This design was run with modified .lib files in place of the original ASAP7 PDK's. Gate delays, capacitances and power were changed (see the excerpt below), so these are not the results of the original ASAP7. The PDK's .lef, .gds and wire RC files are unchanged.

### config.mk
export PLATFORM = asap7
export DESIGN_NAME = phase_driver
export DESIGN_NICKNAME = d
export VERILOG_FILES = /design/src/rtl/phase_driver.sv
export SDC_FILE = /design/constraint.sdc
export NUM_CORES = 1
export LEC_CHECK = 0
export ABC_CLOCK_PERIOD_IN_PS = 845
export BUFFER_PORTS_ARGS = -buffer_cell BUFx2_ASAP7_75t_R
export CAP_MARGIN = 20
export CORE_ASPECT_RATIO = 0.75
export CORE_UTILIZATION = 60
export CORNER = TC
export CTS_BUF_LIST = BUFx2_ASAP7_75t_R
export CTS_CLUSTER_DIAMETER = 25
export DETAILED_ROUTE_END_ITERATION = 7
export PLACE_DENSITY = 0.8
export SLEW_MARGIN = 20
export SYNTH_ARGS = -nofsm -noshare
export SYNTH_HDL_FRONTEND = slang
export SYNTH_SLANG_ARGS = --single-unit
export TC_NLDM_LIB_FILES = /design/modified/asap7sc7p5t_AO_RVT_TT_nldm_211120.lib /design/modified/asap7sc7p5t_INVBUF_RVT_TT_nldm_220122.lib /design/modified/asap7sc7p5t_OA_RVT_TT_nldm_211120.lib /design/modified/asap7sc7p5t_SIMPLE_RVT_TT_nldm_211120.lib /design/modified/asap7sc7p5t_SEQ_RVT_TT_nldm_220123.lib
### constraint.sdc
# times in ps, capacitances in fF
create_clock -name clk -period 845 [get_ports clk]
set_clock_uncertainty 15 [all_clocks]
set_input_delay 0 -clock clk [delete_from_list [all_inputs] [get_ports clk]]
set_output_delay 0 -clock clk [all_outputs]
set_load 1 [all_outputs]
### src/rtl/phase_driver.sv
// phase_driver
//   Per-transducer square-wave generator. A shared carrier counter is
//   compared against a per-channel phase offset to produce NUM_CHANNELS
//   50%-duty drive signals, all gated by the modulation block's output.
//   Phase values are written into a shadow bank and copied to the active
//   bank only at a carrier-period boundary, so the array never sees a
//   partially updated phase pattern.
//
// Ports
//   clk            system clock
//   rst            asynchronous, active-high reset
//   mod_in         modulation gate (1 = drive enabled), same clock domain
//   phase_wr_en    write strobe for the shadow phase bank
//   phase_wr_addr  channel index for the write (out-of-range ignored)
//   phase_wr_data  phase value in ticks
//   phase_commit   request to copy shadow -> active at the next boundary
//   commit_pending high from the commit request until the copy is done
//   period_start   one-cycle pulse in the cycle phase_cnt first reads 0
//   drive_out      registered, gated per-channel drive
module phase_driver #(
    parameter int unsigned NUM_CHANNELS = 8,
    parameter int unsigned PHASE_BITS   = 8,
    parameter int unsigned TICK_DIV     = 5,
    localparam int unsigned ADDR_BITS   = (NUM_CHANNELS > 1) ? $clog2(NUM_CHANNELS) : 1
) (
    input  logic                    clk,
    input  logic                    rst,
    input  logic                    mod_in,
    input  logic                    phase_wr_en,
    input  logic [ADDR_BITS-1:0]    phase_wr_addr,
    input  logic [PHASE_BITS-1:0]   phase_wr_data,
    input  logic                    phase_commit,
    output logic                    commit_pending,
    output logic                    period_start,
    output logic [NUM_CHANNELS-1:0] drive_out
);

    localparam int unsigned TICK_BITS = (TICK_DIV > 1) ? $clog2(TICK_DIV) : 1;
    localparam logic [TICK_BITS-1:0] TICK_LAST = TICK_BITS'(TICK_DIV - 1);

    logic [TICK_BITS-1:0]  tick_cnt;
    logic [PHASE_BITS-1:0] phase_cnt;
    logic [PHASE_BITS-1:0] shadow [NUM_CHANNELS];
    logic [PHASE_BITS-1:0] active [NUM_CHANNELS];
    logic [PHASE_BITS-1:0] rel    [NUM_CHANNELS];
    logic [NUM_CHANNELS-1:0] raw;
    logic tick;
    logic boundary;
    logic do_copy;

    // With TICK_DIV=1, TICK_LAST is 0 and tick_cnt never leaves 0, so tick stays high.
    assign tick     = (tick_cnt == TICK_LAST);
    assign boundary = tick && (phase_cnt == '1);
    assign do_copy  = boundary && (commit_pending || phase_commit);

    always_ff @(posedge clk or posedge rst) begin
        if (rst) begin
            tick_cnt     <= '0;
            phase_cnt    <= '0;
            period_start <= 1'b0;
        end else begin
            if (tick) begin
                tick_cnt  <= '0;
                phase_cnt <= phase_cnt + PHASE_BITS'(1);
            end else begin
                tick_cnt  <= tick_cnt + TICK_BITS'(1);
            end
            period_start <= boundary;
        end
    end

    // Shadow writes. The loop only covers real channels, so addresses
    // at or beyond NUM_CHANNELS match nothing and are dropped.
    always_ff @(posedge clk or posedge rst) begin
        if (rst) begin
            for (int unsigned i = 0; i < NUM_CHANNELS; i++) begin
                shadow[i] <= '0;
            end
        end else if (phase_wr_en) begin
            for (int unsigned i = 0; i < NUM_CHANNELS; i++) begin
                if (phase_wr_addr == ADDR_BITS'(i)) begin
                    shadow[i] <= phase_wr_data;
                end
            end
        end
    end

    // Copy uses the pre-edge shadow values, so a write landing in the
    // boundary cycle is held back until the next commit.
    always_ff @(posedge clk or posedge rst) begin
        if (rst) begin
            commit_pending <= 1'b0;
            for (int unsigned i = 0; i < NUM_CHANNELS; i++) begin
                active[i] <= '0;
            end
        end else if (do_copy) begin
            commit_pending <= 1'b0;
            for (int unsigned i = 0; i < NUM_CHANNELS; i++) begin
                active[i] <= shadow[i];
            end
        end else if (phase_commit) begin
            commit_pending <= 1'b1;
        end
    end

    // A channel is high for the first half of its own shifted period.
    always_comb begin
        raw = '0;
        for (int unsigned i = 0; i < NUM_CHANNELS; i++) begin
            rel[i] = phase_cnt - active[i];
            raw[i] = ~rel[i][PHASE_BITS-1];
        end
    end

    always_ff @(posedge clk or posedge rst) begin
        if (rst) begin
            drive_out <= '0;
        end else begin
            drive_out <= raw & {NUM_CHANNELS{mod_in}};
        end
    end

endmodule

### asap7_excerpts/config.mk
# Some lines of asap7/config.mk
# A value set with ?= is a default, which the design's own settings replace.
export DONT_USE_CELLS          = *x1p*_ASAP7* *xp*_ASAP7*
export DONT_USE_CELLS          += SDF* ICG*
export IO_PLACER_H             ?= M4
export IO_PLACER_V             ?= M5
export MIN_ROUTING_LAYER       ?= M2
export MIN_CLK_ROUTING_LAYER   ?= M4
export MAX_ROUTING_LAYER       ?= M7
### asap7_excerpts/tech.lef
# Some lines of asap7/lef/asap7_tech_1x_201209.lef
LAYER M2
  TYPE ROUTING ;
  DIRECTION HORIZONTAL ;
  WIDTH 0.018 ;
  PITCH 0.045 0.036 ;
END M2
LAYER M3
  TYPE ROUTING ;
  DIRECTION VERTICAL ;
  PITCH 0.036 ;
  WIDTH 0.018 ;
END M3
LAYER M4
  TYPE ROUTING ;
  DIRECTION HORIZONTAL ;
  PITCH 0.048 ;
  WIDTH 0.024 ;
END M4
LAYER M5
  TYPE ROUTING ;
  DIRECTION VERTICAL ;
  PITCH 0.048 ;
  WIDTH 0.024 ;
END M5
LAYER M6
  TYPE ROUTING ;
  DIRECTION HORIZONTAL ;
  PITCH 0.064 ;
  WIDTH 0.032 ;
END M6
LAYER M7
  TYPE ROUTING ;
  DIRECTION VERTICAL ;
  PITCH 0.064 ;
  WIDTH 0.032 ;
  TYPE ROUTING ;
  DIRECTION VERTICAL ;
END M7
# Some lines of asap7/lef/asap7sc7p5t_28_R_1x_220121a.lef
SITE asap7sc7p5t
  CLASS CORE ;
  SIZE 0.054 BY 0.270 ;
END asap7sc7p5t
### asap7_excerpts/setRC.tcl
# Some lines of asap7/setRC.tcl
# kohm/um and fF/um, for estimates until the routed wires are extracted.
set_layer_rc -layer M2 -resistance 4.62311E-02 -capacitance 1.84542E-01
set_layer_rc -layer M3 -resistance 3.63251E-02 -capacitance 1.53955E-01
set_layer_rc -layer M4 -resistance 2.03083E-02 -capacitance 1.89434E-01
set_layer_rc -layer M5 -resistance 1.93005E-02 -capacitance 1.71593E-01
set_layer_rc -layer M6 -resistance 1.18619E-02 -capacitance 1.76146E-01
set_layer_rc -layer M7 -resistance 1.25311E-02 -capacitance 1.47030E-01
set_wire_rc -signal -resistance 3.23151E-02 -capacitance 1.73323E-01
set_wire_rc -clock -resistance 5.13971E-02 -capacitance 1.44549E-01
### asap7_excerpts/modified/cells.lib
/* Modified .lib (not the original ASAP7 values) */
/* An excerpt, not the whole library; the values are the modified ones that the flow read. Cells:
   for some kinds of gate, the type with the most instances after synthesis of run 1. Some cells of
   the worst setup path after synthesis of run 1 are included. Delay tables are given for some arcs
   of that path, cut to the rows and columns near its slews and loads. Where several tables fit an
   arc's edges, the slowest sets its delay; tables that set no delay on this path are left out. The
   other tables are samples, cut to their first index points. Units and nominal conditions, the same
   in each file, are given once. Other cells, attributes and tables are omitted. */
/* /design/modified/asap7sc7p5t_AO_RVT_TT_nldm_211120.lib (modified) */
library (asap7sc7p5t_AO_RVT_TT_nldm_211120) {
  delay_model : table_lookup;
  capacitive_load_unit (1,ff);
  leakage_power_unit : "1pW";
  time_unit : "1ps";
  voltage_unit : "1V";
  input_threshold_pct_fall : 50;
  input_threshold_pct_rise : 50;
  nom_voltage : 0.7;
  output_threshold_pct_fall : 50;
  output_threshold_pct_rise : 50;
  slew_lower_threshold_pct_fall : 10;
  slew_lower_threshold_pct_rise : 10;
  slew_upper_threshold_pct_fall : 90;
  slew_upper_threshold_pct_rise : 90;
  lu_table_template (delay_template_7x7_x1) {
    variable_1 : input_net_transition;
    variable_2 : total_output_net_capacitance;
  }
  power_lut_template (power_template_7x7_x1) {
    variable_1 : input_transition_time;
    variable_2 : total_output_net_capacitance;
  }
  cell (AOI21x1_ASAP7_75t_R) {
    area : 0.11664;
    leakage_power () {
      value : 105.376;
    }
    pin (Y) {
      direction : output;
      function : "(!A1 * !B) + (!A2 * !B)";
      timing () {
        related_pin : "B";
        timing_sense : negative_unate;
        timing_type : combinational;
        when : "(A1 * !A2)";
        cell_rise (delay_template_7x7_x1) {
          index_1 ("10, 20, 40");
          index_2 ("0.72, 1.44");
          values ( \
            "13.9874, 17.4932", \
            "17.7079, 21.3285", \
            "22.8123, 27.7178" \
          );
        }
      }
      internal_power () {
        related_pin : "B";
        when : "(!A1 * !A2)";
        rise_power (power_template_7x7_x1) {
          index_1 ("5, 10");
          index_2 ("0.36, 0.72, 1.44");
          values ( \
            "0.448973, 0.455959, 0.464483", \
            "0.438804, 0.447493, 0.455354" \
          );
        }
      }
    }
    pin (A1) {
      direction : input;
      capacitance : 1.07914;
    }
    pin (A2) {
      direction : input;
      capacitance : 0.93439;
    }
    pin (B) {
      direction : input;
      capacitance : 1.10034;
    }
  }
}
/* /design/modified/asap7sc7p5t_INVBUF_RVT_TT_nldm_220122.lib (modified) */
library (asap7sc7p5t_INVBUF_RVT_TT_nldm_211120) {
  lu_table_template (delay_template_7x7_x1) {
    variable_1 : input_net_transition;
    variable_2 : total_output_net_capacitance;
  }
  cell (BUFx2_ASAP7_75t_R) {
    area : 0.0729;
    leakage_power () {
      value : 105.048;
    }
    pin (Y) {
      direction : output;
      function : "A";
    }
    pin (A) {
      direction : input;
      capacitance : 0.641135;
    }
  }
  cell (BUFx6f_ASAP7_75t_R) {
    area : 0.1458;
    pin (Y) {
      direction : output;
      function : "A";
      timing () {
        related_pin : "A";
        timing_sense : positive_unate;
        timing_type : combinational;
        cell_fall (delay_template_7x7_x1) {
          index_1 ("20, 40");
          index_2 ("2.88, 5.76, 11.52, 23.04");
          values ( \
            "28.0637, 30.9921, 35.9656, 44.8169", \
            "36.0013, 39.075, 44.2213, 53.1452" \
          );
        }
      }
    }
    pin (A) {
      direction : input;
      capacitance : 1.44344;
    }
  }
  cell (INVx1_ASAP7_75t_R) {
    area : 0.04374;
    leakage_power () {
      value : 52.182;
    }
    pin (Y) {
      direction : output;
      function : "!A";
      timing () {
        related_pin : "A";
        timing_sense : negative_unate;
        timing_type : combinational;
        cell_rise (delay_template_7x7_x1) {
          index_1 ("5, 10, 20");
          index_2 ("0.72, 1.44, 2.88");
          values ( \
            "8.08137, 11.5143, 18.2233", \
            "10.1783, 13.5906, 20.2561", \
            "13.564, 17.8643, 24.7626" \
          );
        }
      }
    }
    pin (A) {
      direction : input;
      capacitance : 0.681921;
    }
  }
}
/* /design/modified/asap7sc7p5t_OA_RVT_TT_nldm_211120.lib (modified) */
library (asap7sc7p5t_OA_RVT_TT_nldm_211120) {
  lu_table_template (delay_template_7x7_x1) {
    variable_1 : input_net_transition;
    variable_2 : total_output_net_capacitance;
  }
  cell (OA21x2_ASAP7_75t_R) {
    area : 0.10206;
    leakage_power () {
      value : 115.584;
    }
    pin (Y) {
      direction : output;
      function : "(A1 * B) + (A2 * B)";
      timing () {
        related_pin : "A1";
        timing_sense : positive_unate;
        timing_type : combinational;
        cell_rise (delay_template_7x7_x1) {
          index_1 ("5, 10, 20");
          index_2 ("1.44, 2.88, 5.76");
          values ( \
            "37.0214, 43.4944, 54.7291", \
            "39.6908, 46.1593, 57.3802", \
            "45.5009, 51.8712, 63.1118" \
          );
        }
      }
    }
    pin (A1) {
      direction : input;
      capacitance : 0.693355;
    }
    pin (A2) {
      direction : input;
      capacitance : 0.731114;
    }
    pin (B) {
      direction : input;
      capacitance : 0.715817;
    }
  }
}
/* /design/modified/asap7sc7p5t_SIMPLE_RVT_TT_nldm_211120.lib (modified) */
library (asap7sc7p5t_SIMPLE_RVT_TT_nldm_211120) {
  lu_table_template (delay_template_7x7_x1) {
    variable_1 : input_net_transition;
    variable_2 : total_output_net_capacitance;
  }
  power_lut_template (power_template_7x7_x1) {
    variable_1 : input_transition_time;
    variable_2 : total_output_net_capacitance;
  }
  cell (AND2x2_ASAP7_75t_R) {
    area : 0.08748;
    leakage_power () {
      value : 164.765;
    }
    pin (Y) {
      direction : output;
      function : "(A * B)";
      timing () {
        related_pin : "B";
        timing_sense : positive_unate;
        timing_type : combinational;
        cell_fall (delay_template_7x7_x1) {
          index_1 ("10, 20, 40");
          index_2 ("1.44, 2.88");
          values ( \
            "22.7677, 26.1905", \
            "26.8098, 30.2103", \
            "33.9159, 37.4344" \
          );
        }
      }
      internal_power () {
        related_pin : "B";
        rise_power (power_template_7x7_x1) {
          index_1 ("5, 10, 20");
          index_2 ("1.44, 2.88");
          values ( \
            "0.199611, 0.208647", \
            "0.195755, 0.204693", \
            "0.18881, 0.193997" \
          );
        }
      }
    }
    pin (A) {
      direction : input;
      capacitance : 0.439827;
    }
    pin (B) {
      direction : input;
      capacitance : 0.478953;
    }
  }
  cell (NAND2x1_ASAP7_75t_R) {
    area : 0.08748;
    leakage_power () {
      value : 75.7255;
    }
    pin (Y) {
      direction : output;
      function : "(!A) + (!B)";
      timing () {
        related_pin : "A";
        timing_sense : negative_unate;
        timing_type : combinational;
        cell_rise (delay_template_7x7_x1) {
          index_1 ("5, 10");
          index_2 ("0.72, 1.44, 2.88");
          values ( \
            "14.2166, 18.2776, 26.1982", \
            "16.5667, 20.761, 28.6552" \
          );
        }
      }
    }
    pin (A) {
      direction : input;
      capacitance : 1.28724;
    }
    pin (B) {
      direction : input;
      capacitance : 1.28743;
    }
  }
  cell (NOR2x1_ASAP7_75t_R) {
    area : 0.08748;
    leakage_power () {
      value : 90.2691;
    }
    pin (Y) {
      direction : output;
      function : "(!A * !B)";
      timing () {
        related_pin : "A";
        timing_sense : negative_unate;
        timing_type : combinational;
        cell_rise (delay_template_7x7_x1) {
          index_1 ("5, 10");
          index_2 ("0.72, 1.44");
          values ( \
            "9.68598, 12.614", \
            "11.2552, 14.2064" \
          );
        }
      }
    }
    pin (A) {
      direction : input;
      capacitance : 1.20163;
    }
    pin (B) {
      direction : input;
      capacitance : 1.22062;
    }
  }
  cell (OR3x1_ASAP7_75t_R) {
    area : 0.08748;
    leakage_power () {
      value : 117.556;
    }
    pin (Y) {
      direction : output;
      function : "(A) + (B) + (C)";
    }
    pin (A) {
      direction : input;
      capacitance : 0.63883;
    }
    pin (B) {
      direction : input;
      capacitance : 0.597307;
    }
    pin (C) {
      direction : input;
      capacitance : 0.597616;
    }
  }
  cell (OR4x1_ASAP7_75t_R) {
    area : 0.10206;
    pin (Y) {
      direction : output;
      function : "(A) + (B) + (C) + (D)";
      timing () {
        related_pin : "B";
        timing_sense : positive_unate;
        timing_type : combinational;
        cell_fall (delay_template_7x7_x1) {
          index_1 ("40, 80, 160");
          index_2 ("1.44, 2.88");
          values ( \
            "70.7336, 80.885", \
            "82.1024, 92.5491", \
            "99.5774, 110.443" \
          );
        }
      }
    }
    pin (A) {
      direction : input;
      capacitance : 0.643869;
    }
    pin (B) {
      direction : input;
      capacitance : 0.596003;
    }
    pin (C) {
      direction : input;
      capacitance : 0.591599;
    }
    pin (D) {
      direction : input;
      capacitance : 0.612611;
    }
  }
  cell (TIEHIx1_ASAP7_75t_R) {
    area : 0.04374;
    leakage_power () {
      value : 0.517331;
    }
    pin (H) {
      direction : output;
      function : "1";
    }
  }
  cell (XNOR2x2_ASAP7_75t_R) {
    area : 0.16038;
    leakage_power () {
      value : 267.287;
    }
    pin (Y) {
      direction : output;
      function : "(A * B) + (!A * !B)";
      timing () {
        related_pin : "A";
        timing_sense : positive_unate;
        timing_type : combinational;
        when : "B";
        cell_rise (delay_template_7x7_x1) {
          index_1 ("5, 10, 20");
          index_2 ("1.44, 2.88, 5.76");
          values ( \
            "26.8129, 31.338, 39.109", \
            "28.2266, 32.7511, 40.5236", \
            "30.9793, 35.4888, 43.2324" \
          );
        }
      }
    }
    pin (A) {
      direction : input;
      capacitance : 1.12828;
    }
    pin (B) {
      direction : input;
      capacitance : 1.0908;
    }
  }
}
/* /design/modified/asap7sc7p5t_SEQ_RVT_TT_nldm_220123.lib (modified) */
library (asap7sc7p5t_SEQ_RVT_TT_nldm_220123) {
  lu_table_template (delay_template_7x7) {
    variable_1 : input_net_transition;
    variable_2 : total_output_net_capacitance;
  }
  power_lut_template (passive_power_template_7x1) {
    variable_1 : input_transition_time;
  }
  cell (DFFASRHQNx1_ASAP7_75t_R) {
    area : 0.37908;
    leakage_power () {
      value : 204.874;
    }
    pin (QN) {
      direction : output;
      function : "IQN";
      timing () {
        related_pin : "CLK";
        timing_sense : non_unate;
        timing_type : rising_edge;
        cell_fall (delay_template_7x7) {
          index_1 ("5, 10");
          index_2 ("1.44, 2.88");
          values ( \
            "61.0397, 70.5769", \
            "62.8508, 72.3927" \
          );
        }
      }
    }
    pin (CLK) {
      direction : input;
      capacitance : 0.59714;
      internal_power () {
        when : "(!D * !RESETN * !SETN * !QN)";
        rise_power (passive_power_template_7x1) {
          index_1 ("5, 10");
          values ( \
            "0.296386, 0.29316" \
          );
        }
      }
    }
    pin (D) {
      direction : input;
      capacitance : 0.724566;
    }
    pin (RESETN) {
      direction : input;
      capacitance : 0.954329;
    }
    pin (SETN) {
      direction : input;
      capacitance : 1.39249;
    }
    ff (IQN,IQNN) {
      clear : "!SETN";
      clocked_on : "CLK";
      next_state : "!D";
      preset : "!RESETN";
    }
  }
}
# results with the modified .lib
---- Cells and area after synthesis of run 1, for the excerpt's cell types ----
cells by type
  cell type         count  area (µm²)
  DFFASRHQNx1       149    56.483
  AND2x2            80     6.998
  NAND2x1           75     6.561
  OA21x2            66     6.736
  AOI21x1           64     7.465
  INVx1             35     1.531
  BUFx2             21     1.531
  OR3x1             18     1.575
  XNOR2x2           16     2.566
  BUFx6f            8      1.166
  OR4x1             8      0.816
  NOR2x1            6      0.525
  TIEHIx1           1      0.044
  other types (20)  126    16.053
  all cells         673    110.050

---- Cell delays on the worst setup path before layout of run 1 ----
No wires, ideal clock.
start of the path
  path kind ............................... reg-to-reg
  clock arrival at the launching flip-flop .. 0.0 ps
arcs
  cell type    timing arc  transitions   slew at the input (ps)  output load (fF)  cell delay (ps)  arrival at the output (ps)
  DFFASRHQNx1  CLK to QN   rise to fall  0.0                     1.44              59.3             59.3
  BUFx6f       A to Y      fall to fall  29.2                    8.97              37.5             96.8
  OR5x2        D to Y      fall to fall  20.3                    3.95              101.6            198.4
  OR4x1        B to Y      fall to fall  45.6                    1.44              72.4             270.7
  BUFx6f       A to Y      fall to fall  30.0                    10.58             39.3             310.0
  BUFx6f       A to Y      fall to fall  22.6                    4.79              31.1             341.1
  AND2x2       B to Y      fall to fall  13.7                    1.10              23.5             364.5
  AOI21x1      B to Y      fall to rise  11.1                    0.72              14.4             378.9
at the end point
  arrival ................................. 378.9 ps
  required time ........................... 800.0 ps
  path slack .............................. 421.1 ps

# results with the modified .lib
==> results.sh, run 1 <==
export IMPL_finalWirelength_um=2130
export IMPL_status="finished, final reports clean"
export IMPL_ys_ff_latch=149
export IMPL_tightest_slew_ps=243
export IMPL_grt_ovfl_total=0
export IMPL_finalMaxSlewViolations=0
export IMPL_fin_tns_setup_ps=0
export IMPL_num_fill_cells=886
export IMPL_synth_cell_type_count=33
export IMPL_grt_max_degree=83
export IMPL_ys_seq_area_share_pct=51.3
export IMPL_post_route_min_period_ps=556
export IMPL_slew_headroom_pct=24.0
export IMPL_num_antenna_cells=0
export IMPL_cts_tree="built"
export IMPL_clk_path_buf_depth=2
export IMPL_grt_pass1_vias=6637
export IMPL_setup_viol=0
export IMPL_synth_cells=673
export IMPL_post_drt_via_cell_ratio=7.30
export IMPL_boundaryPins=26
export IMPL_yosys_warnings=1
export IMPL_hold_path_class="in -> reg"
export IMPL_async_flop_share_pct=100
export IMPL_power_uw=463
export IMPL_hold_violations=0
export IMPL_clock_sinks=149
export IMPL_power_density_mw_per_mm2=3650
export IMPL_area_delta_synth_final_pct=15.4
export IMPL_grt_pass1_wl_um=3380
export IMPL_rsz0062_at_grt="false"
export IMPL_coreArea_um2=181
export IMPL_dr_total_vias=7348
export IMPL_min_to="shadow[43]$_DFFE_PP0P_"
export IMPL_wl_per_cell_um=2.12
export IMPL_cp_end_kind="flip-flop"
export IMPL_drt_pass1_iterations=4
export IMPL_fp_row_count=43
export IMPL_max_vdd_ir_drop_mv=1.98
export IMPL_hold_depth=7
export IMPL_fmax_mhz=1800
export IMPL_clock_latency_ps=131
export IMPL_drc=0
export IMPL_ys_flop_type="DFFASRHQNx1"
export IMPL_ant_nets=0
export IMPL_die_area_um2=242
export IMPL_drt_initial_drc_count=165
export IMPL_dpl_cell_count=905
export IMPL_use_m2_pct=27.8
export IMPL_holdCritStartpoint="phase_wr_addr[1]"
export IMPL_syn_cell_area_um2=110
export IMPL_track_usage_pct=11.0
export IMPL_die_h_um=13.7
export IMPL_gp_congestion=0.585
export IMPL_reg2reg_to="drive_out[3]$_DFF_PP0_"
export IMPL_p_leak_nw=81.6
export IMPL_wl_m4_um=269
export IMPL_arrival_ps=665
export IMPL_critPathMaxFanout=17
export IMPL_fin_crit_sh_pct=65.9
export IMPL_grt_busiest_layer="M2"
export IMPL_wirelength_m2_um=775
export IMPL_dr_wl_m3_um=1060
export IMPL_m3_usage_pct=21.8
export IMPL_root_buffer="BUFx2"
export IMPL_worstSetupStartpointType="flip-flop"
export IMPL_required_ps=953
export IMPL_crit_type="reg -> reg"
export IMPL_start_util_pct=60.7
export IMPL_clk_pin_slew_ps=67
export IMPL_reg2regPathDepth=5
export IMPL_drive_gt1_share_pct=39.1
export IMPL_final_cells=1006
export IMPL_r2r_setup_slack_ps=289
export IMPL_nNetsFinal=923
export IMPL_avgSynthCellArea_um2=0.164
export IMPL_maxCapViolations=0
export IMPL_post_cts_setup_buffers=0
export IMPL_hpwl_um=1390
export IMPL_grtUsagem4_pct=3.06
export IMPL_portBuffers=25
export IMPL_die_w_um=17.6
export IMPL_crit_reg2reg_launch="phase_cnt[4]$_DFFE_PP0P_"
export IMPL_htreeDepth=4
export IMPL_cts_buffers=17
export IMPL_final_cell_mix="DFFASRHQNx1, TIEHIx1, BUFx2"
## power breakdown
| group | switching [mW] | internal (mW) | total (mW) | leakage [nW] |
|---|---|---|---|---|
| sequential | 0.0185 | 0.224 | 0.242 | 20.8 |
| clock | 0.101 | 0.0441 | 0.145 | 2.70 |
| combinational | 0.0323 | 0.0438 | 0.0762 | 58.2 |
## worst max-delay path, stage by stage, from the launching register on
cell and delay [ps]:
DFFASRHQNx1 131, INVx1 124, OA211x2 119, OR4x1 72
AO21x1 33, OR3x1 49
## synthesized netlist by cell type, types with 6 or more instances
library cell	n	area (um^2)
AND2x2	80	7.00
AND3x1	7	0.612
AO21x1	11	0.962
AO221x1	8	1.17
AOI211x1	6	1.05
AOI21x1	64	7.46
AOI22x1	8	1.17
BUFx2	21	1.53
BUFx4f	6	0.700
BUFx6f	8	1.17
DFFASRHQNx1	149	56.5
INVx1	35	1.53
NAND2x1	75	6.56
NOR2x1	6	0.525
OA211x2	28	3.27
OA21x2	66	6.74
OA22x2	11	1.60
OR2x2	9	0.787
OR3x1	18	1.57
OR4x1	8	0.816
XNOR2x2	16	2.57
## through the flow
stage	hold WS [ps]	util (%)	setup slack, ps	area (um^2)
after floorplan	11.8	-	213	117
after global placement	41.2	65.1	314	118
after detailed placement	41.8	65.3	316	118
after CTS	0.557	70.1	300	127
after global routing	0.779	70.1	281	127
final	7.35	70.1	289	127
## cell families (layout without fill, tap and decap cells)
family | after synthesis | count (layout) | synth area share, %
AO/OA/AOI/OAI | 216 | 216 | 23.4
other | 1 | 149 | 0.0397
XOR/XNOR | 21 | 21 | 3.06
flip-flops | 149 | 149 | 51.3
buffers and inverters | 75 | 174 | 4.88
AND/OR/NAND/NOR | 211 | 211 | 17.3
## worst max-delay path by stage
stage                                        start                      to
after floorplan                                rst   active[0]$_DFFE_PP0P_
after global placement    phase_cnt[4]$_DFFE_PP0P_  drive_out[3]$_DFF_PP0_
after detailed placement  phase_cnt[4]$_DFFE_PP0P_  drive_out[3]$_DFF_PP0_
after CTS                 phase_cnt[4]$_DFFE_PP0P_  drive_out[3]$_DFF_PP0_
after global routing      phase_cnt[3]$_DFFE_PP0P_  drive_out[5]$_DFF_PP0_
final                     phase_cnt[4]$_DFFE_PP0P_  drive_out[3]$_DFF_PP0_
## state kept, by name (all words and copies together) (netlist names)
signal,flops
shadow,64
tick_cnt,3
active,64
drive_out,8
commit_pending,1
period_start,1
phase_cnt,8
## what timing repair did
action | 4_1_cts | 5_1_grt
setup endpoints to repair | 0 | 0
hold endpoints to repair | 159 | 1
hold buffers | 68 | 1
## per-layer routing
metal / share of wire (%) / up-vias
M7: 0 / -
M6: 0 / 0
M5: 0.89 / 0
M4: 13 / 33
M3: 50 / 551
M2: 36 / 4141
M1: - / 2623
## layout make-up
class	count	area, um^2	area share (%)
Tie cell	149	6.52	5.13
Inverter	35	1.57	1.24
Multi-Input combinational cell	448	48.2	37.9
Tap cell	86	2.51	1.97
Clock inverter	15	2.29	1.80
Sequential cell	149	56.5	44.5
Clock buffer	17	1.24	0.976
Timing Repair Buffer	107	8.27	6.51
No activity file was read; power rests on OpenSTA's default activity.
==> run 2: changes to the inputs <==
--- a/config.mk
+++ b/config.mk
@@ -5,7 +5,7 @@
 export SDC_FILE = /design/constraint.sdc
 export NUM_CORES = 1
 export LEC_CHECK = 0
-export ABC_CLOCK_PERIOD_IN_PS = 845
+export ABC_CLOCK_PERIOD_IN_PS = 550
 export BUFFER_PORTS_ARGS = -buffer_cell BUFx2_ASAP7_75t_R
 export CAP_MARGIN = 20
 export CORE_ASPECT_RATIO = 0.75
==> constraint.sdc (replaced) <==
# times in ps, capacitances in fF
create_clock -name clk -period 550 [get_ports clk]
set_clock_uncertainty 15 [all_clocks]
set_input_delay 0 -clock clk [delete_from_list [all_inputs] [get_ports clk]]
set_output_delay 0 -clock clk [all_outputs]
set_load 1 [all_outputs]
# results with the modified .lib
==> run 2 against run 1 <==
  * Combinational power rose by 56%
  * Worst hold slack improved by 3.0 ps
  * Non-clock buffer count rose by 12
  * Register-to-register slack got worse by 240 ps
  * Sequential share of layout area fell by 0.14 points
  * Maximum frequency rose by 11%
  * Highest routed layer unchanged
==> results.sh, run 2 (synthesis results as in run 1) <==
export IMPL_status="finished, final reports clean"
export IMPL_portBuffers=25
export IMPL_nNetsFinal=935
export IMPL_slew_headroom_pct=35.4
export IMPL_path_cells="INVx1, OA211x2, OR4x1, AO21x1, OR3x1"
export IMPL_grt_pass1_wl_um=3460
export IMPL_dr_total_vias=7410
export IMPL_wirelength_m2_um=797
export IMPL_grt_pass1_vias=6709
export IMPL_post_cts_setup_buffers=0
export IMPL_root_buffer="BUFx2"
export IMPL_die_area_um2=242
export IMPL_power_density_mw_per_mm2=5520
export IMPL_worstSetupStartpointType="flip-flop"
export IMPL_clock_sinks=149
export IMPL_rsz0062_at_grt="false"
export IMPL_drt_initial_drc_count=222
export IMPL_max_vdd_ir_drop_mv=3.26
export IMPL_ant_nets=0
export IMPL_cts_hold_fix_buffers=68
export IMPL_fp_row_count=43
export IMPL_num_antenna_cells=0
export IMPL_coreArea_um2=181
export IMPL_cpPeakStageDelay_ps=135
export IMPL_htreeDepth=4
export IMPL_top_regs="active (64), shadow (64)"
export IMPL_track_usage_pct=11.3
export IMPL_drt_pass1_iterations=4
export IMPL_wl_m4_um=297
export IMPL_clk_path_buf_depth=2
export IMPL_clk_pin_slew_ps=65
export IMPL_finalMaxSlewViolations=0
export IMPL_crit_type="reg -> reg"
export IMPL_top_layer="M5"
export IMPL_gp_congestion=0.572
export IMPL_fmax_mhz=1990
export IMPL_boundaryPins=26
export IMPL_arrival_ps=607
export IMPL_finalWirelength_um=2190
export IMPL_p_leak_nw=83.4
export IMPL_drive_gt1_share_pct=39.9
export IMPL_post_drt_via_cell_ratio=7.28
export IMPL_drc=0
export IMPL_fin_crit_sh_pct=91.3
export IMPL_hold_path_class="in -> reg"
export IMPL_crit_slowest_cell="OA211x2"
export IMPL_post_place_ws_ps=78.5
export IMPL_fin_tns_setup_ps=0
export IMPL_hold_violations=0
export IMPL_setup_viol=0
export IMPL_die_h_um=13.7
export IMPL_cp_top_family="compound AO/OA/AOI/OAI gates"
export IMPL_final_cell_mix="DFFASRHQNx1, TIEHIx1, BUFx2"
export IMPL_post_route_min_period_ps=502
export IMPL_maxCapViolations=0
export IMPL_tightest_slew_ps=207
export IMPL_fin_ws_ps=48.0
export IMPL_grt_max_degree=85
export IMPL_hpwl_um=1440
export IMPL_crit_buf_inv=1
export IMPL_num_fill_cells=903
export IMPL_final_cells=1018
export IMPL_area_delta_synth_final_pct=15.8
export IMPL_start_util_pct=60.7
export IMPL_cts_buffers=17
export IMPL_cts_tree="built"
export IMPL_cp_end_kind="flip-flop"
export IMPL_dr_wl_m3_um=1040
export IMPL_die_w_um=17.6
export IMPL_critPathMaxFanout=15
export IMPL_clock_latency_ps=128
export IMPL_grt_ovfl_total=0
export IMPL_dpl_cell_count=916
export IMPL_wl_per_cell_um=2.15
export IMPL_required_ps=655
## run 2: worst paths after layout
| kind | from | to | slack, ps | cells after the start |
|---|---|---|---|---|
| worst min-delay path | phase_wr_data[1] | shadow[57]$_DFFE_PP0P_ | 10 | 6 |
| worst max-delay path | phase_cnt[3]$_DFFE_PP0P_ | drive_out[7]$_DFF_PP0_ | 48 | 5 |
| min in group asynchronous | rst | shadow[42]$_DFFE_PP0P_ | 25 | 8 |
| worst max register to register | phase_cnt[3]$_DFFE_PP0P_ | drive_out[7]$_DFF_PP0_ | 48 | 5 |
| worst min register to register | shadow[47]$_DFFE_PP0P_ | active[47]$_DFFE_PP0P_ | 39 | 1 |
| max in group asynchronous | rst | active[60]$_DFFE_PP0P_ | 397 | 8 |
## run 2: power breakdown
part	switching [mW]	internal, mW	total (mW)	leakage (nW)
Combinational	0.0502	0.0683	0.119	60.2
Sequential	0.0281	0.343	0.371	20.8
Clock	0.148	0.0662	0.214	2.42
Total	0.226	0.478	0.704	83.4
## run 2: cell type report
type / count / area [um^2] / share of cell area (%)
clock buffers: 18 / 1.31 / 1.03
clock inverters: 14 / 1.44 / 1.13
inverters: 35 / 1.60 / 1.26
multi-input cells: 448 / 48.2 / 37.8
flip-flops and latches: 149 / 56.5 / 44.3
well taps: 86 / 2.51 / 1.97
tie cells: 149 / 6.52 / 5.11
repair buffers: 119 / 9.42 / 7.39
## run 2: per-layer routing
metal	vias up	global-route usage (%)
M3	515	21.1
M1	2647	-
M4	52	3.30
M6	0	0
M7	-	0
M2	4196	29.2
M5	0	2.46
## run 2: stage by stage
stage | util [%] | hold slack [ps] | total power, mW | area [um^2]
detailed placement | 65.9 | 39.5 | 0.484 | 119
finish | 70.3 | 10.3 | 0.704 | 127
floorplan | - | 11.8 | 0.469 | 117
CTS | 70.3 | 0.844 | 0.703 | 127
global placement | 65.6 | 39.6 | 0.482 | 119
global route | 70.3 | 3.48 | 0.721 | 127
## run 2: worst register-to-register path, stage by stage (launching register included)
cell         delay [ps]
DFFASRHQNx1         103
INVx1                88
OA211x2             138
OR4x1                71
AO21x1               34
OR3x1                46
==> run 3: changes to the inputs <==
--- a/config.mk
+++ b/config.mk
@@ -14,6 +14,7 @@
 export CTS_BUF_LIST = BUFx2_ASAP7_75t_R
 export CTS_CLUSTER_DIAMETER = 25
 export DETAILED_ROUTE_END_ITERATION = 7
+export MAX_ROUTING_LAYER = M5
 export PLACE_DENSITY = 0.8
 export SLEW_MARGIN = 20
 export SYNTH_ARGS = -nofsm -noshare
# results with the modified .lib
==> run 3 against run 2 <==
  * Total power rose by 2.0%
  * Worst hold slack improved by 0.51 ps
  * Sequential power barely moved
  * Critical path depth unchanged
  * Final cell count rose by 0.59%
  * Worst setup slack better by 9.5 ps
  * Critical path type unchanged
  * Highest routed layer unchanged
==> results.sh, run 3 (synthesis results as in run 1) <==
export IMPL_status="finished, final reports clean"
export IMPL_tightest_slew_ps=258
export IMPL_p_leak_nw=84.2
export IMPL_fmax_mhz=2030
export IMPL_cp_top_family="compound AO/OA/AOI/OAI gates"
export IMPL_fin_crit_sh_pct=89.5
export IMPL_slew_headroom_pct=19.4
export IMPL_num_antenna_cells=0
export IMPL_arrival_ps=605
export IMPL_track_usage_pct=15.1
export IMPL_maxCapViolations=0
export IMPL_wl_m4_um=290
export IMPL_worstSetupStartpointType="flip-flop"
export IMPL_coreArea_um2=181
export IMPL_nNetsFinal=941
export IMPL_cts_tree="built"
export IMPL_num_fill_cells=894
export IMPL_top_regs="active (64), shadow (64)"
export IMPL_ant_nets=0
export IMPL_post_cts_setup_buffers=0
export IMPL_grt_pass1_vias=6762
export IMPL_hpwl_um=1450
export IMPL_cts_hold_fix_buffers=74
export IMPL_finalWirelength_um=2230
export IMPL_power_density_mw_per_mm2=5600
export IMPL_max_vdd_ir_drop_mv=3.01
export IMPL_crit_type="reg -> reg"
export IMPL_dr_wl_m3_um=1090
export IMPL_die_w_um=17.6
export IMPL_critPathMaxFanout=15
export IMPL_grt_ovfl_total=0
export IMPL_grt_max_degree=85
export IMPL_clk_pin_slew_ps=67
export IMPL_wl_per_cell_um=2.18
export IMPL_path_cells="INVx1, OA211x2, OR4x1, AO21x1, OR3x1"
export IMPL_root_buffer="BUFx2"
export IMPL_final_cell_mix="DFFASRHQNx1, TIEHIx1, BUFx2"
export IMPL_start_util_pct=60.7
export IMPL_wirelength_m2_um=820
export IMPL_gp_congestion=0.648
export IMPL_hold_path_class="in -> reg"
export IMPL_cp_end_kind="flip-flop"
export IMPL_drc=0
export IMPL_fin_tns_setup_ps=0
export IMPL_portBuffers=25
export IMPL_drt_pass1_iterations=4
export IMPL_dr_total_vias=7457
export IMPL_htreeDepth=4
export IMPL_cts_buffers=17
export IMPL_clock_latency_ps=132
export IMPL_required_ps=663
export IMPL_r2r_setup_slack_ps=58
export IMPL_clk_path_buf_depth=2
export IMPL_die_area_um2=242
export IMPL_drive_gt1_share_pct=40.3
export IMPL_fin_ws_ps=57.5
export IMPL_crit_slowest_cell="OA211x2"
export IMPL_die_h_um=13.7
export IMPL_drt_initial_drc_count=211
export IMPL_area_delta_synth_final_pct=16.6
export IMPL_boundaryPins=26
export IMPL_crit_buf_inv=1
export IMPL_grt_pass1_wl_um=3550
export IMPL_rsz0062_at_grt="false"
export IMPL_hold_violations=0
export IMPL_post_drt_via_cell_ratio=7.28
export IMPL_post_place_ws_ps=79.2
export IMPL_finalMaxSlewViolations=0
export IMPL_cpPeakStageDelay_ps=134
export IMPL_setup_viol=0
export IMPL_fp_row_count=43
export IMPL_post_route_min_period_ps=492
export IMPL_clock_sinks=149
run 3: cell count changes in the layout (fill, tap and decap cells not counted), sizes merged:
| cell | delta |
|---|---|
| BUF | +5 |
| CKINVDC | +1 |
run 3: report_power, final:
part | leakage (nW) | switching (mW) | internal, mW
combinational | 60.6 | 0.0507 | 0.0689
clock | 2.77 | 0.158 | 0.0688
sequential | 20.8 | 0.0284 | 0.343
total | 84.2 | 0.237 | 0.481
run 3: stage by stage:
| stage | instances | hold slack, ps | utilization (%) | power [mW] | area, um^2 |
|---|---|---|---|---|---|
| after detailed placement | 916 | 40.0 | 65.9 | 0.484 | 119 |
| after global placement | 909 | 39.6 | 65.6 | 0.482 | 119 |
| after global routing | 1024 | 2.67 | 70.8 | 0.735 | 128 |
| after floorplan | 821 | 11.8 | - | 0.469 | 117 |
| final | 1024 | 10.8 | 70.8 | 0.718 | 128 |
| after CTS | 1022 | 2.33 | 70.7 | 0.717 | 128 |
run 3: tightest hold or removal path: cells and delay by family:
| kind | cells | cell delay (ps) |
|---|---|---|
| AOI/OAI and AO/OA | 1 | 41 |
| buffers and inverters | 6 | 141 |
run 3: routing by layer:
metal / track usage (%) / up-vias / part of all wire, %
M7: - / - / 0
M6: - / 0 / 0
M5: 2.06 / 0 / 1.5
M4: 3.24 / 44 / 13
M3: 22.1 / 532 / 49
M2: 29.9 / 4222 / 37
M1: - / 2659 / -
run 3: layout make-up:
class / instances / area (um^2) / area share [%]
well taps: 86 / 2.51 / 1.95
clock inverters: 15 / 1.91 / 1.49
multi-input cells: 448 / 48.2 / 37.5
repair buffers: 125 / 9.86 / 7.68
tie cells: 149 / 6.52 / 5.08
clock buffers: 17 / 1.24 / 0.966
inverters: 35 / 1.60 / 1.25
flip-flops and latches: 149 / 56.5 / 44.0
run 3: path summary, 6_finish.rpt:
path,startpoint,end,depth (start not counted)
worst max-delay path,phase_cnt[3]$_DFFE_PP0P_,drive_out[6]$_DFF_PP0_,5
worst min-delay path,phase_commit,commit_pending$_DFFE_PP0P_,7
worst max register to register,phase_cnt[3]$_DFFE_PP0P_,drive_out[6]$_DFF_PP0_,5
worst min register to register,shadow[42]$_DFFE_PP0P_,active[42]$_DFFE_PP0P_,1
max in group asynchronous,rst,active[61]$_DFFE_PP0P_,8
min in group asynchronous,rst,shadow[59]$_DFFE_PP0P_,8
